[config.mk]
export PLATFORM = asap7
export DESIGN_NAME = mem_arbiter_flat
export DESIGN_NICKNAME = d
export VERILOG_FILES = /design/src/rtl/mem_arbiter_if.sv /design/src/rtl/mem_arbiter.sv /design/src/flat_wrapper.sv
export SDC_FILE = /design/constraint.sdc
export NUM_CORES = 1
export LEC_CHECK = 0
export ABC_AREA = 0
export BUFFER_PORTS_ARGS = -buffer_cell BUFx4_ASAP7_75t_R
export CORE_UTILIZATION = 33
export CORNER = BC
export CTS_BUF_LIST = BUFx16f_ASAP7_75t_R
export DETAILED_ROUTE_END_ITERATION = 12
export MAX_ROUTING_LAYER = M5
export SLEW_MARGIN = 10
export SYNTH_ARGS = -nofsm -noshare
export SYNTH_HDL_FRONTEND = slang
export SYNTH_SLANG_ARGS = --single-unit
[constraint.sdc]
# times in ps, capacitances in fF
create_clock -name clk -period 263 [get_ports clk]
set_clock_uncertainty 5 [all_clocks]
set_input_delay 26.3 -clock clk [delete_from_list [all_inputs] [get_ports clk]]
set_output_delay 26.3 -clock clk [all_outputs]
set_load 5 [all_outputs]
[src/rtl/mem_arbiter_if.sv]
// Requester and memory signal bundle for mem_arbiter.
// slave = arbiter side, master = requesters plus memory model.
interface mem_arbiter_if #(
    parameter int unsigned ADDR_W = 32,
    parameter int unsigned DATA_W = 64
);
    logic [2:0]        req;
    logic [ADDR_W-1:0] fetch_addr;
    logic [ADDR_W-1:0] load_addr;
    logic [ADDR_W-1:0] store_addr;
    logic [DATA_W-1:0] store_data;
    logic [2:0]        gnt;
    logic [2:0]        done;
    logic [DATA_W-1:0] rdata;
    logic              err;
    logic              busy;
    logic              mem_req;
    logic              mem_we;
    logic [ADDR_W-1:0] mem_addr;
    logic [DATA_W-1:0] mem_wdata;
    logic [DATA_W-1:0] mem_rdata;
    logic              mem_ack;

    modport slave (
        input  req, fetch_addr, load_addr, store_addr, store_data, mem_rdata, mem_ack,
        output gnt, done, rdata, err, busy, mem_req, mem_we, mem_addr, mem_wdata
    );

    modport master (
        output req, fetch_addr, load_addr, store_addr, store_data, mem_rdata, mem_ack,
        input  gnt, done, rdata, err, busy, mem_req, mem_we, mem_addr, mem_wdata
    );
endinterface

[src/rtl/mem_arbiter.sv]
// Three-requester (fetch/load/store) arbiter for a single memory port with BUSY timeout.
// Define ARB_RR_EN for round-robin arbitration; default is fixed priority store > load > fetch.
module mem_arbiter #(
    parameter int unsigned ADDR_W  = 32,
    parameter int unsigned DATA_W  = 64,
    parameter int unsigned TIMEOUT = 15
) (
    input  logic         clk,
    input  logic         reset,
    mem_arbiter_if.slave bus
);
    typedef enum logic [1:0] {S_IDLE, S_BUSY, S_RESP} state_t;

    localparam logic [7:0] CNT_LAST = 8'(TIMEOUT - 1);

    state_t            r_state;
    logic [1:0]        r_owner;
    logic [7:0]        r_cnt;
    logic [2:0]        r_gnt;
    logic [2:0]        r_done;
    logic              r_err;
    logic              r_busy;
    logic              r_mem_req;
    logic              r_mem_we;
    logic [ADDR_W-1:0] r_mem_addr;
    logic [DATA_W-1:0] r_mem_wdata;
    logic [DATA_W-1:0] r_rdata;
    logic [1:0]        w_win;
    logic [ADDR_W-1:0] w_addr;
`ifdef ARB_RR_EN
    logic [1:0]        r_ptr;
`endif

    // Winner select; only consumed when at least one req bit is set.
    always_comb begin
        w_win = 2'd0;
`ifdef ARB_RR_EN
        case (r_ptr)
            2'd0:    w_win = bus.req[1] ? 2'd1 : (bus.req[2] ? 2'd2 : 2'd0);
            2'd1:    w_win = bus.req[2] ? 2'd2 : (bus.req[0] ? 2'd0 : 2'd1);
            default: w_win = bus.req[0] ? 2'd0 : (bus.req[1] ? 2'd1 : 2'd2);
        endcase
`else
        w_win = bus.req[2] ? 2'd2 : (bus.req[1] ? 2'd1 : 2'd0);
`endif
    end

    always_comb begin
        w_addr = bus.fetch_addr;
        case (w_win)
            2'd1:    w_addr = bus.load_addr;
            2'd2:    w_addr = bus.store_addr;
            default: w_addr = bus.fetch_addr;
        endcase
    end

    // Control FSM; gnt/done default low so they pulse for one cycle.
    always_ff @(posedge clk or negedge reset) begin
        if (!reset) begin
            r_state     <= S_IDLE;
            r_owner     <= 2'd0;
            r_cnt       <= 8'd0;
            r_gnt       <= 3'b000;
            r_done      <= 3'b000;
            r_err       <= 1'b0;
            r_busy      <= 1'b0;
            r_mem_req   <= 1'b0;
            r_mem_we    <= 1'b0;
            r_mem_addr  <= '0;
            r_mem_wdata <= '0;
            r_rdata     <= '0;
`ifdef ARB_RR_EN
            r_ptr       <= 2'd2;
`endif
        end else begin
            r_gnt  <= 3'b000;
            r_done <= 3'b000;
            case (r_state)
                S_IDLE: begin
                    if (bus.req != 3'b000) begin
                        r_state    <= S_BUSY;
                        r_busy     <= 1'b1;
                        r_owner    <= w_win;
                        r_gnt      <= 3'b001 << w_win;
                        r_mem_req  <= 1'b1;
                        r_mem_we   <= (w_win == 2'd2);
                        r_mem_addr <= w_addr;
                        r_cnt      <= 8'd0;
                        if (w_win == 2'd2) r_mem_wdata <= bus.store_data;
`ifdef ARB_RR_EN
                        r_ptr      <= w_win;
`endif
                    end
                end
                S_BUSY: begin
                    if (bus.mem_ack) begin
                        r_state   <= S_RESP;
                        r_mem_req <= 1'b0;
                        r_mem_we  <= 1'b0;
                        r_done    <= 3'b001 << r_owner;
                        r_err     <= 1'b0;
                        if (r_owner != 2'd2) r_rdata <= bus.mem_rdata;
                    end else if (r_cnt == CNT_LAST) begin
                        // Memory never answered: abort with error and zeroed read data.
                        r_state   <= S_RESP;
                        r_mem_req <= 1'b0;
                        r_mem_we  <= 1'b0;
                        r_done    <= 3'b001 << r_owner;
                        r_err     <= 1'b1;
                        r_rdata   <= '0;
                    end else begin
                        r_cnt <= r_cnt + 8'd1;
                    end
                end
                S_RESP: begin
                    r_state <= S_IDLE;
                    r_busy  <= 1'b0;
                    r_err   <= 1'b0;
                end
                default: begin
                    r_state <= S_IDLE;
                    r_busy  <= 1'b0;
                end
            endcase
        end
    end

    assign bus.gnt       = r_gnt;
    assign bus.done      = r_done;
    assign bus.rdata     = r_rdata;
    assign bus.err       = r_err;
    assign bus.busy      = r_busy;
    assign bus.mem_req   = r_mem_req;
    assign bus.mem_we    = r_mem_we;
    assign bus.mem_addr  = r_mem_addr;
    assign bus.mem_wdata = r_mem_wdata;
endmodule

[src/flat_wrapper.sv]
// flat-port wrapper written by rule: the top's interface ports become plain ports
module mem_arbiter_flat 
#(
    parameter int unsigned ADDR_W  = 32,
    parameter int unsigned DATA_W  = 64,
    parameter int unsigned TIMEOUT = 15
)
  (clk, reset, bus_req, bus_fetch_addr, bus_load_addr, bus_store_addr, bus_store_data, bus_mem_rdata, bus_mem_ack, bus_gnt, bus_done, bus_rdata, bus_err, bus_busy, bus_mem_req, bus_mem_we, bus_mem_addr, bus_mem_wdata);
  mem_arbiter_if #(.ADDR_W(ADDR_W), .DATA_W(DATA_W)) bus_i ();
  input  logic clk;
  input  logic reset;
  input wire logic [$bits(bus_i.req)-1:0] bus_req;
  input wire logic [$bits(bus_i.fetch_addr)-1:0] bus_fetch_addr;
  input wire logic [$bits(bus_i.load_addr)-1:0] bus_load_addr;
  input wire logic [$bits(bus_i.store_addr)-1:0] bus_store_addr;
  input wire logic [$bits(bus_i.store_data)-1:0] bus_store_data;
  input wire logic [$bits(bus_i.mem_rdata)-1:0] bus_mem_rdata;
  input wire logic [$bits(bus_i.mem_ack)-1:0] bus_mem_ack;
  output wire logic [$bits(bus_i.gnt)-1:0] bus_gnt;
  output wire logic [$bits(bus_i.done)-1:0] bus_done;
  output wire logic [$bits(bus_i.rdata)-1:0] bus_rdata;
  output wire logic [$bits(bus_i.err)-1:0] bus_err;
  output wire logic [$bits(bus_i.busy)-1:0] bus_busy;
  output wire logic [$bits(bus_i.mem_req)-1:0] bus_mem_req;
  output wire logic [$bits(bus_i.mem_we)-1:0] bus_mem_we;
  output wire logic [$bits(bus_i.mem_addr)-1:0] bus_mem_addr;
  output wire logic [$bits(bus_i.mem_wdata)-1:0] bus_mem_wdata;
  assign bus_i.req = bus_req;
  assign bus_i.fetch_addr = bus_fetch_addr;
  assign bus_i.load_addr = bus_load_addr;
  assign bus_i.store_addr = bus_store_addr;
  assign bus_i.store_data = bus_store_data;
  assign bus_i.mem_rdata = bus_mem_rdata;
  assign bus_i.mem_ack = bus_mem_ack;
  assign bus_gnt = bus_i.gnt;
  assign bus_done = bus_i.done;
  assign bus_rdata = bus_i.rdata;
  assign bus_err = bus_i.err;
  assign bus_busy = bus_i.busy;
  assign bus_mem_req = bus_i.mem_req;
  assign bus_mem_we = bus_i.mem_we;
  assign bus_mem_addr = bus_i.mem_addr;
  assign bus_mem_wdata = bus_i.mem_wdata;
  mem_arbiter #(.ADDR_W(ADDR_W), .DATA_W(DATA_W), .TIMEOUT(TIMEOUT)) u_core (.clk(clk), .reset(reset), .bus(bus_i));
endmodule
==> reports/qor.csv, run 1 <==
stage,metric,value,unit
clock_network,clk_pin_slew,10,ps
sta,drv_slew,0,
sta,worstMarginPinSlew,145,ps
floorplan,coreArea,371,sq um
global_routing,grtUsageTotal,0.119,
sta,finalCritPeriodShare,0.858,
logic_synthesis,synthDistinctLibCells,29,
global_routing,top_usage_layer,M2,
logic_synthesis,synthAdderAreaFrac,0,
global_routing,grtUsagem2,0.206,
routing,wl_m2,1270,um
clock_network,cts_setup_buffers,0,
critical_path,worstSetupStartpointType,register,
critical_path,path_class,reg2reg,
logic_synthesis,synth_compound_area_frac,0.216,
logic_synthesis,synth-xor-area-share,0,
place,port-buffer-count,399,
logic_synthesis,synth_area,124,sq um
sta,finalSetupTns,0,ps
routing,drt-vias-per-instance,6.06,
logic_synthesis,synth_comb_area_leader,compound AO/OA/AOI/OAI gates,
run,drv_cap,0,
power_and_ir_drop,power.density,32800,nW/um^2
floorplan,io_pins,400,
sta,fin_crit,226,ps
routing,wl_per_cell,1.98,um
sta,relSlewSlack,0.547,
clock_network,cts_tree,done,
power_and_ir_drop,vdd_drop_max,0.0103,V
global_routing,grtUsagem4,0.0559,
routing,first_iter_violations,300,
logic_synthesis,seq_area_frac_synth,0.557,
layout,multiInputGateArea,41.0,sq um
logic_synthesis,synthSimpleGateAreaFrac,0.114,
global_routing,grt.overflow.total,0,
logic_synthesis,yosys_warnings,1,
critical_path,required,299,ps
layout,n_antenna_cell,0,
sta,finalSetupViolCount,0,
power_and_ir_drop,p_leak,94.1,nW
floorplan,die_h,21.4,um
layout,fin_util,0.520,
floorplan,rows,71,
layout,fin_nets,1808,
logic_synthesis,synth_area_leaders,"DFFASRHQNx1, INVx1, AO32x1, AO21x1, NOR2x1",
routing,dr.pass1.iters,4,
outcome,violations,hold timing,
global_routing,use_m3,0.160,
outcome,status,finished with violations,
routing,wl,3420,um
logic_synthesis,synthCells,854,
routing,wl_m4,521,um
layout,nFillCells,1871,
place,place_congestion,0.621,
logic_synthesis,synth_top_cell_by_area,DFFASRHQNx1,
sta,fmax,4430,MHz
routing,drc,0,
global_routing,grt_first_pass_wirelength,5310,um
critical_path,cp.arrival,262,ps
clock_network,ctsResizeCount,0,
floorplan,start_util,0.334,
critical_path,end_kind,register,
global_routing,grt_max_degree,65,
clock_network,clock_tree.root_cell,BUFx16f,
clock_network,cts.sinks,182,
global_routing,grt_pass1_vias,10156,
hold_path,hold_path_class,in2async,
routing,dr_wl_m3,1460,um
routing,vias,10502,
sta,final_hold_viol_count,2,
clock_network,cts-buffers-inserted,17,
sta,rsz0062_at_grt,false,
routing,ant_nets,0,
floorplan,die_area,457,sq um
logic_synthesis,yosysTopAreaCellShare,0.557,
logic_synthesis,synth-seq-cells,182,
clock_network,htreeDepth,4,
floorplan,die_w,21.4,um
sta,hold_slack,-1.48,ps
place,dp_hpwl,2590,um
layout,drive_gt1_frac,0.442,
clock_network,insertion_delay,47,ps
critical_path,critical_path.max_fanout,17,
clock_network,cts.path.max_buffers,2,
layout,area.growth.synth_to_final,55.8,%
layout,seq_area,69.0,sq um
logic_synthesis,avgSynthCellArea,0.145,sq um
==> cell usage in the layout, fill, tap and decap left out, drive strengths merged <==
cell type  count
OR2            3
AO21          79
AND2          15
CKINVDC        1
INV          223
AO32          65
OAI21          3
NAND2         53
OA21          29
OA211         29
AOI22          1
AOI211         1
OA33           1
AND5           1
NOR3           1
BUF          598
OA31           1
OR4            1
TIEHI        182
AND4           2
AOI21         26
AND3          10
AO222          8
OR5            2
DFFASRHQN    182
NOR2          66
OR3            5
AO211          2
==> logic make-up after synthesis <==
group,Yosys count
and+or+nand+nor,159
buffers and inverters,267
DFF,182
AOI/OAI and AO/OA,245
other,1
==> report_power, final <==
part	internal [mW]	total [mW]	switching (mW)
Clock	0.616	1.07	0.449
Sequential	1.69	1.98	0.286
Combinational	1.50	3.29	1.78
Total	3.81	6.33	2.52
==> routing by layer <==
metal | share of wire | up-vias
M2 | 0.37 | 5499
M4 | 0.15 | 183
M7 | 0 | -
M6 | 0 | 0
M3 | 0.43 | 783
M5 | 0.051 | 0
M1 | - | 4037
==> critical path, stage by stage, from the launching register on <==
cell	delay, ps
DFFASRHQNx1	56
OR2x2	22
OR5x1	40
AO211x2	34
BUFx3	29
AO32x1	27
==> state kept, by name (all words and copies together), names as in the netlist <==
signal	count
u_core.bus.mem_req	1
u_core.r_cnt	8
u_core.r_state	2
u_core.bus.mem_we	1
u_core.bus.done	3
u_core.r_owner	2
u_core.bus.err	1
u_core.bus.mem_addr	32
u_core.bus.gnt	3
u_core.bus.busy	1
u_core.bus.rdata	64
u_core.bus.mem_wdata	64
==> cell type report <==
cell class,count,area share
Clock buffer,17,0.0283
Clock inverter,14,0.00673
Inverter,210,0.0477
Multi-Input combinational cell,404,0.213
Sequential cell,182,0.358
Tap cell,142,0.0215
Tie cell,182,0.0413
Timing Repair Buffer,581,0.284
==> stage by stage <==
stage                     total power, mW  setup slack [ps]  cells  instance area (sq um)
final                                6.33              37.3   1732                    193
after global routing                 6.54              32.2   1732                    193
after CTS                            6.37              40.2   1732                    193
after detailed placement             5.25              42.3   1539                    174
after global placement               5.23              45.4   1539                    174
after floorplan                      4.12              68.1   1035                    132
==> repair_timing <==
item,in CTS,in global routing
endpoints found under the setup margin,0,0
endpoints found under the hold margin,181,0
hold buffers,162,0
==> worst paths after layout <==
| path | end | start | cells after the start | slack (ps) |
|---|---|---|---|---|
| max in group asynchronous | u_core.bus.mem_wdata[13] | reset | 3 | 164 |
| min in group clk | u_core.bus.mem_wdata[36] | bus_store_data[36] | 3 | 3 |
| max | u_core.bus.rdata[56] | u_core.r_cnt[2] | 5 | 37 |
| min reg2reg | u_core.bus.mem_addr[14] | u_core.bus.mem_addr[14] | 1 | 35 |
| max reg2reg | u_core.bus.rdata[56] | u_core.r_cnt[2] | 5 | 37 |
| min | u_core.bus.rdata[42] | reset | 2 | -1 |
==> synthesized netlist by cell type <==
cell type	number
OR2x2	3
NAND2x1	53
OR5x1	2
AOI21x1	26
OAI21x1	3
OA211x2	29
INVx1	209
BUFx2	50
AO222x2	8
AND3x1	10
OA21x2	29
OA33x2	1
AO21x1	79
NOR3x1	1
BUFx6f	7
AND5x1	1
AOI22x1	1
AND2x2	15
AO211x2	2
OA31x2	1
AND4x1	2
OR3x1	5
TIEHIx1	1
OR4x1	1
DFFASRHQNx1	182
INVx2	1
AO32x1	65
AOI211x1	1
NOR2x1	66
Note: power is estimated with default switching activity, not from simulation.
==> inputs of run 2 (changes only) <==
- CTS_BUF_LIST: BUFx16f_ASAP7_75t_R -> default
- TNS_END_PERCENT: default -> 50
==> run 2 against run 1 <==
The run now ends clean. Clock-buffer cell count increased by 6. Utilization increased by 6.1 points. Sequential share of layout area decreased by 3.7 points.
==> reports/qor.csv, run 2 (synthesized netlist as in run 1, its figures left out) <==
stage,metric,value,unit,change
clock_network,cts.path.max_buffers,2,,unchanged
power_and_ir_drop,intPower,4.10,mW,+7.6%
clock_network,cts_tree,done,,
layout,final_common_cell,BUFx2,,
global_routing,grtUsageTotal,0.125,,+0.00627
hold_path,worstHoldStart,bus_load_addr[0],,
power_and_ir_drop,power.total,6.73,mW,+6.3%
power_and_ir_drop,p_sw_frac,0.390,,-0.00776
global_routing,grt_pass1_vias,10928,,+7.6%
routing,drc,0,,unchanged
critical_path,regToRegStartpoint,u_core.r_cnt[2],,
floorplan,die_w,21.4,um,unchanged
critical_path,critical_path.max_fanout,17,,unchanged
floorplan,coreArea,371,sq um,unchanged
layout,drive_gt1_frac,0.536,,+0.0948
layout,area.growth.synth_to_final,73.9,%,
routing,first_iter_violations,314,,+4.7%
critical_path,reg2regPathDepth,6,,+1
global_routing,grt_max_degree,65,,unchanged
critical_path,end_kind,register,,
routing,drt-vias-per-instance,5.89,,-2.9%
place,pre_cts_slack,42.3,ps,unchanged
floorplan,io_pins,400,,unchanged
power_and_ir_drop,power.density,31200,nW/um^2,-4.8%
power_and_ir_drop,switchingPower,2.62,mW,+4.2%
critical_path,reg2reg_to,u_core.bus.rdata[54],,
sta,finalSetupViolCount,0,,unchanged
power_and_ir_drop,vdd_drop_max,0.00761,V,-26%
clock_network,htreeDepth,4,,unchanged
critical_path,required,317,ps,+17 ps
sta,rsz0062_at_grt,false,,
layout,n_antenna_cell,0,,unchanged
power_and_ir_drop,p_leak,107,nW,+14%
layout,final_cell_mix,"BUFx2, BUFx4, INVx1",,
power_and_ir_drop,seqPwrFrac,0.294,,-0.018
routing,ant_nets,0,,unchanged
clock_network,clock_tree.root_cell,BUFx4,,
global_routing,grt_first_pass_wirelength,5610,um,+5.7%
sta,fmax,4170,MHz,-5.8%
outcome,status,finished clean,,
floorplan,die_area,457,sq um,unchanged
clock_network,ctsHoldBuffers,315,,+94%
sta,finalSetupTns,0,ps,unchanged
clock_network,cts_setup_buffers,0,,unchanged
clock_network,cts.sinks,182,,unchanged
sta,fin_crit,240,ps,+13.8 ps
clock_network,cts-buffers-inserted,17,,unchanged
hold_path,hold_depth,5,,
floorplan,die_h,21.4,um,unchanged
routing,dr.pass1.iters,4,,unchanged
critical_path,worstSetupStartpointType,register,,
power_and_ir_drop,combPwrFrac,0.572,,+0.053
power_and_ir_drop,clockPowerShare,0.134,,-0.034
run,drv_cap,0,,unchanged
place,place_congestion,0.621,,unchanged
layout,fin_nets,2133,,+18%
floorplan,rows,71,,unchanged
place,port-buffer-count,399,,unchanged
sta,relSlewSlack,0.429,,-0.118
sta,hold_slack,3.45,ps,+4.94 ps
clock_network,insertion_delay,64,ps,+16 ps
clock_network,ctsResizeCount,0,,unchanged
sta,worstMarginPinSlew,183,ps,+37.9 ps
place,dp_hpwl,2590,um,unchanged
critical_path,r2r_slack,23,ps,-14 ps
sta,timing.final.ws_setup,23.5,ps,-13.8 ps
routing,wl_per_cell,1.83,um,-7.2%
critical_path,cp.arrival,293,ps,+31 ps
sta,finalCritPeriodShare,0.911,,+0.0526
critical_path,path_class,reg2reg,,
floorplan,start_util,0.334,,unchanged
hold_path,min_to,u_core.bus.mem_addr[0],,
clock_network,clk_pin_slew,15,ps,+4 ps
routing,vias,12106,,+15%
global_routing,grt.overflow.total,0,,unchanged
sta,final_hold_viol_count,0,,-2
hold_path,hold_path_class,in2reg,,
sta,drv_slew,0,,unchanged
layout,fin_util,0.581,,+0.0605
routing,wl,3770,um,+10%
[run 2: cell types whose count changed in the layout (fill, tap and decap cells not counted), sizes merged]
cell and delta:
BUF +331, INV -6
[run 2: stage by stage]
stage | area (sq um) | cells
3_3_place_gp | 174 | 1539
5_1_grt | 215 | 2057
4_1_cts | 203 | 1885
6_report | 215 | 2057
3_5_place_dp | 174 | 1539
2_1_floorplan | 132 | 1035
[run 2: worst max-delay path by stage]
stage                    start                   end  slack (ps)  depth (start not counted)
6_report       u_core.r_cnt[2]  u_core.bus.rdata[54]          23                          6
5_1_grt        u_core.r_cnt[2]  u_core.bus.rdata[54]          17                          6
4_1_cts        u_core.r_cnt[2]  u_core.bus.rdata[56]          28                          6
3_5_place_dp   u_core.r_cnt[2]  u_core.bus.rdata[56]          42                          5
3_3_place_gp   u_core.r_cnt[2]  u_core.bus.rdata[56]          45                          5
2_1_floorplan  u_core.r_cnt[2]   u_core.bus.rdata[0]          68                          5
[run 2: critical path: stages, from the launching register on]
cell         delay [ps]
DFFASRHQNx1          58
OR2x2                22
OR5x1                40
AO211x2              35
BUFx3                29
AO32x1               27
BUFx2                14
[run 2: power groups by stage]
stage | combinational (mW) | sequential, mW | clock, mW
2_1_floorplan | 2.16 | 1.96 | 0
3_3_place_gp | 3.23 | 1.99 | 0
3_5_place_dp | 3.25 | 2.00 | 0
4_1_cts | 3.67 | 1.98 | 0.917
5_1_grt | 4.00 | 2.00 | 0.948
6_report | 3.85 | 1.98 | 0.902
[run 2: cell type report]
| type | count | area [sq um] |
|---|---|---|
| fillers | 1858 | 155 |
| repair buffers | 906 | 78.5 |
| flip-flops and latches | 182 | 69.0 |
| multi-input cells | 404 | 41.0 |
| inverters | 210 | 9.20 |
| tie cells | 182 | 7.96 |
| clock buffers | 23 | 4.53 |
| well taps | 142 | 4.14 |
| clock inverters | 8 | 0.948 |
[run 2: metal layers]
layer	share of wire	vias up	wire length, um	global-route usage
M1	-	4687	-	-
M2	0.36	6336	1360	0.216
M3	0.45	893	1720	0.174
M4	0.14	190	514	0.0534
M5	0.047	0	179	0.0324
M6	0	0	0	-
M7	0	-	0	-
==> inputs of run 3 (changes only) <==
- CORE_UTILIZATION: 33 -> 50
- PLACE_DENSITY_LB_ADDON: default -> 0.2
==> run 3 against run 2 <==
Sequential cell count is the same. Combinational power fell by 3%. Clock power decreased by 6.2%. Via count up 4.5%.
==> reports/qor.csv, run 3 (synthesized netlist as in run 1, its figures left out) <==
stage,metric,value,unit,change
power_and_ir_drop,p_leak,104,nW,-2.8%
floorplan,die_w,17.7,um,-17%
critical_path,reg2regPathDepth,6,,unchanged
routing,first_iter_violations,345,,+9.9%
critical_path,reg2reg_to,u_core.bus.rdata[55],,
critical_path,critical_path.max_fanout,19,,+2
sta,final_hold_viol_count,0,,unchanged
clock_network,cts-buffers-inserted,17,,unchanged
clock_network,cts_setup_buffers,0,,unchanged
sta,finalSetupViolCount,0,,unchanged
global_routing,grt_pass1_vias,11497,,+5.2%
routing,ant_nets,0,,unchanged
floorplan,io_pins,400,,unchanged
floorplan,coreArea,241,sq um,-35%
hold_path,hold_path_class,in2reg,,
sta,drv_slew,0,,unchanged
sta,hold_slack,1.57,ps,-1.89 ps
routing,drt-vias-per-instance,6.43,,+9.2%
floorplan,die_h,17.7,um,-17%
routing,drc,0,,unchanged
global_routing,grtUsageTotal,0.188,,+0.0630
critical_path,end_kind,register,,
critical_path,regToRegStartpoint,u_core.r_cnt[5],,
power_and_ir_drop,power.total,6.58,mW,-2.1%
hold_path,min_to,u_core.bus.rdata[14],,
layout,fin_nets,2074,,-2.8%
global_routing,grt_first_pass_wirelength,5870,um,+4.6%
layout,area.growth.synth_to_final,69.9,%,
floorplan,rows,57,,-20%
sta,worstMarginPinSlew,204,ps,+21.7 ps
floorplan,start_util,0.514,,+0.180
power_and_ir_drop,power.density,31300,nW/um^2,+0.17%
power_and_ir_drop,vdd_drop_max,0.0159,V,+110%
routing,dr_wl_m3,2180,um,+27%
critical_path,worstSetupStartpointType,register,,
place,port-buffer-count,399,,unchanged
routing,wl_per_cell,2.16,um,+18%
global_routing,grt_max_degree,67,,+3.1%
critical_path,cp.arrival,279,ps,-15 ps
routing,wl_m4,585,um,+14%
routing,dr.pass1.iters,5,,+1
routing,wl_m2,1230,um,-9.6%
place,place_congestion,0.654,,+5.3%
layout,stdcell_count,1969,,-4.3%
clock_network,cts.path.max_buffers,2,,unchanged
clock_network,cts.sinks,182,,unchanged
layout,drive_gt1_frac,0.521,,-0.0150
global_routing,grt.overflow.total,0,,unchanged
sta,rsz0062_at_grt,false,,
layout,final_common_cell,BUFx2,,
clock_network,clk_pin_slew,14,ps,about the same
routing,wl,4250,um,+13%
place,dp_cells,1513,,-1.7%
layout,n_antenna_cell,0,,unchanged
layout,nFillCells,862,,-54%
place,pre_cts_slack,51.1,ps,+8.85 ps
sta,finalCritPeriodShare,0.891,,-0.0201
layout,final_cell_mix,"BUFx2, BUFx4, INVx1",,
run,drv_cap,0,,unchanged
routing,vias,12656,,+4.5%
hold_path,worstHoldStart,bus_mem_rdata[14],,
clock_network,cts_tree,done,,
critical_path,required,307,ps,-9 ps
outcome,status,finished clean,,
place,dp_hpwl,2420,um,-6.7%
sta,finalSetupTns,0,ps,unchanged
sta,fmax,4270,MHz,+2.3%
sta,relSlewSlack,0.361,,-0.0678
critical_path,r2r_slack,29,ps,+5 ps
clock_network,htreeDepth,4,,unchanged
clock_network,clock_tree.root_cell,BUFx4,,
clock_network,insertion_delay,62,ps,-2 ps
sta,fin_crit,234,ps,-5.29 ps
floorplan,die_area,314,sq um,-31%
hold_path,hold_depth,4,,-1
sta,timing.final.ws_setup,28.8,ps,+5.29 ps
critical_path,path_class,reg2reg,,
## run 3: changes by cell type in the layout (fill, tap and decap cells not counted)
cell / previous run / this run
BUFx6f: 9 / 10
BUFx12: 2 / 1
CKINVDCx5p33: 1 / 3
BUFx2: 487 / 426
INVx3: 1 / 5
BUFx8: 4 / 0
INVx4: 4 / 1
BUFx3: 11 / 12
CKINVDCx6p67: 0 / 1
## run 3: how the worst max path moves through the flow
| stage | startpoint | to | cells past startpoint |
|---|---|---|---|
| final | u_core.r_cnt[5] | u_core.bus.rdata[55] | 6 |
| after global routing | u_core.r_cnt[5] | u_core.bus.rdata[55] | 6 |
| after CTS | u_core.r_cnt[5] | u_core.bus.rdata[34] | 6 |
| after detailed placement | u_core.r_cnt[5] | u_core.bus.rdata[60] | 5 |
| after global placement | u_core.r_cnt[5] | u_core.bus.rdata[55] | 5 |
| after floorplan | u_core.r_cnt[2] | u_core.bus.rdata[0] | 5 |
## run 3: per-layer routing
metal / part of all wire / vias up / global-route usage
M7: 0 / - / -
M6: 0 / 0 / -
M5: 0.060 / 0 / 0.0571
M4: 0.14 / 256 / 0.0639
M3: 0.51 / 1256 / 0.297
M2: 0.29 / 6576 / 0.291
M1: - / 4568 / -
## run 3: critical path, cell delays in order, from the launching register on
cell	delay, ps
DFFASRHQNx1	59
NAND2x1	17
OR5x1	25
AO211x2	39
BUFx3	31
AO32x1	25
BUFx2	15
## run 3: through the flow
| step | utilization | cell area (sq um) |
|---|---|---|
| 3_5_place_dp | 0.721 | 174 |
| 2_1_floorplan | - | 132 |
| 5_1_grt | 0.873 | 210 |
| 4_1_cts | 0.837 | 202 |
| 3_3_place_gp | 0.721 | 174 |
| 6_report | 0.873 | 210 |
## run 3: final cells by class
cell class | instances | area [sq um] | area share
Clock inverter | 12 | 1.97 | 0.00936
Inverter | 210 | 9.20 | 0.0437
Tie cell | 182 | 7.96 | 0.0378
Clock buffer | 18 | 3.60 | 0.0171
Tap cell | 114 | 3.32 | 0.0158
Sequential cell | 182 | 69.0 | 0.328
Multi-Input combinational cell | 404 | 41.0 | 0.195
Timing Repair Buffer | 847 | 74.3 | 0.353
## run 3: where the power goes
part / switching (mW) / leakage (nW) / internal (mW)
sequential: 0.313 / 20.7 / 1.69
combinational: 1.95 / 78.8 / 1.78
clock: 0.429 / 4.31 / 0.416
## run 3: what timing repair did
action / CTS / global route
hold buffers: 309 / 117
endpoints found under the setup margin: 0 / 0
resized for setup: 0 / 0
hold endpoints to repair: 223 / 121
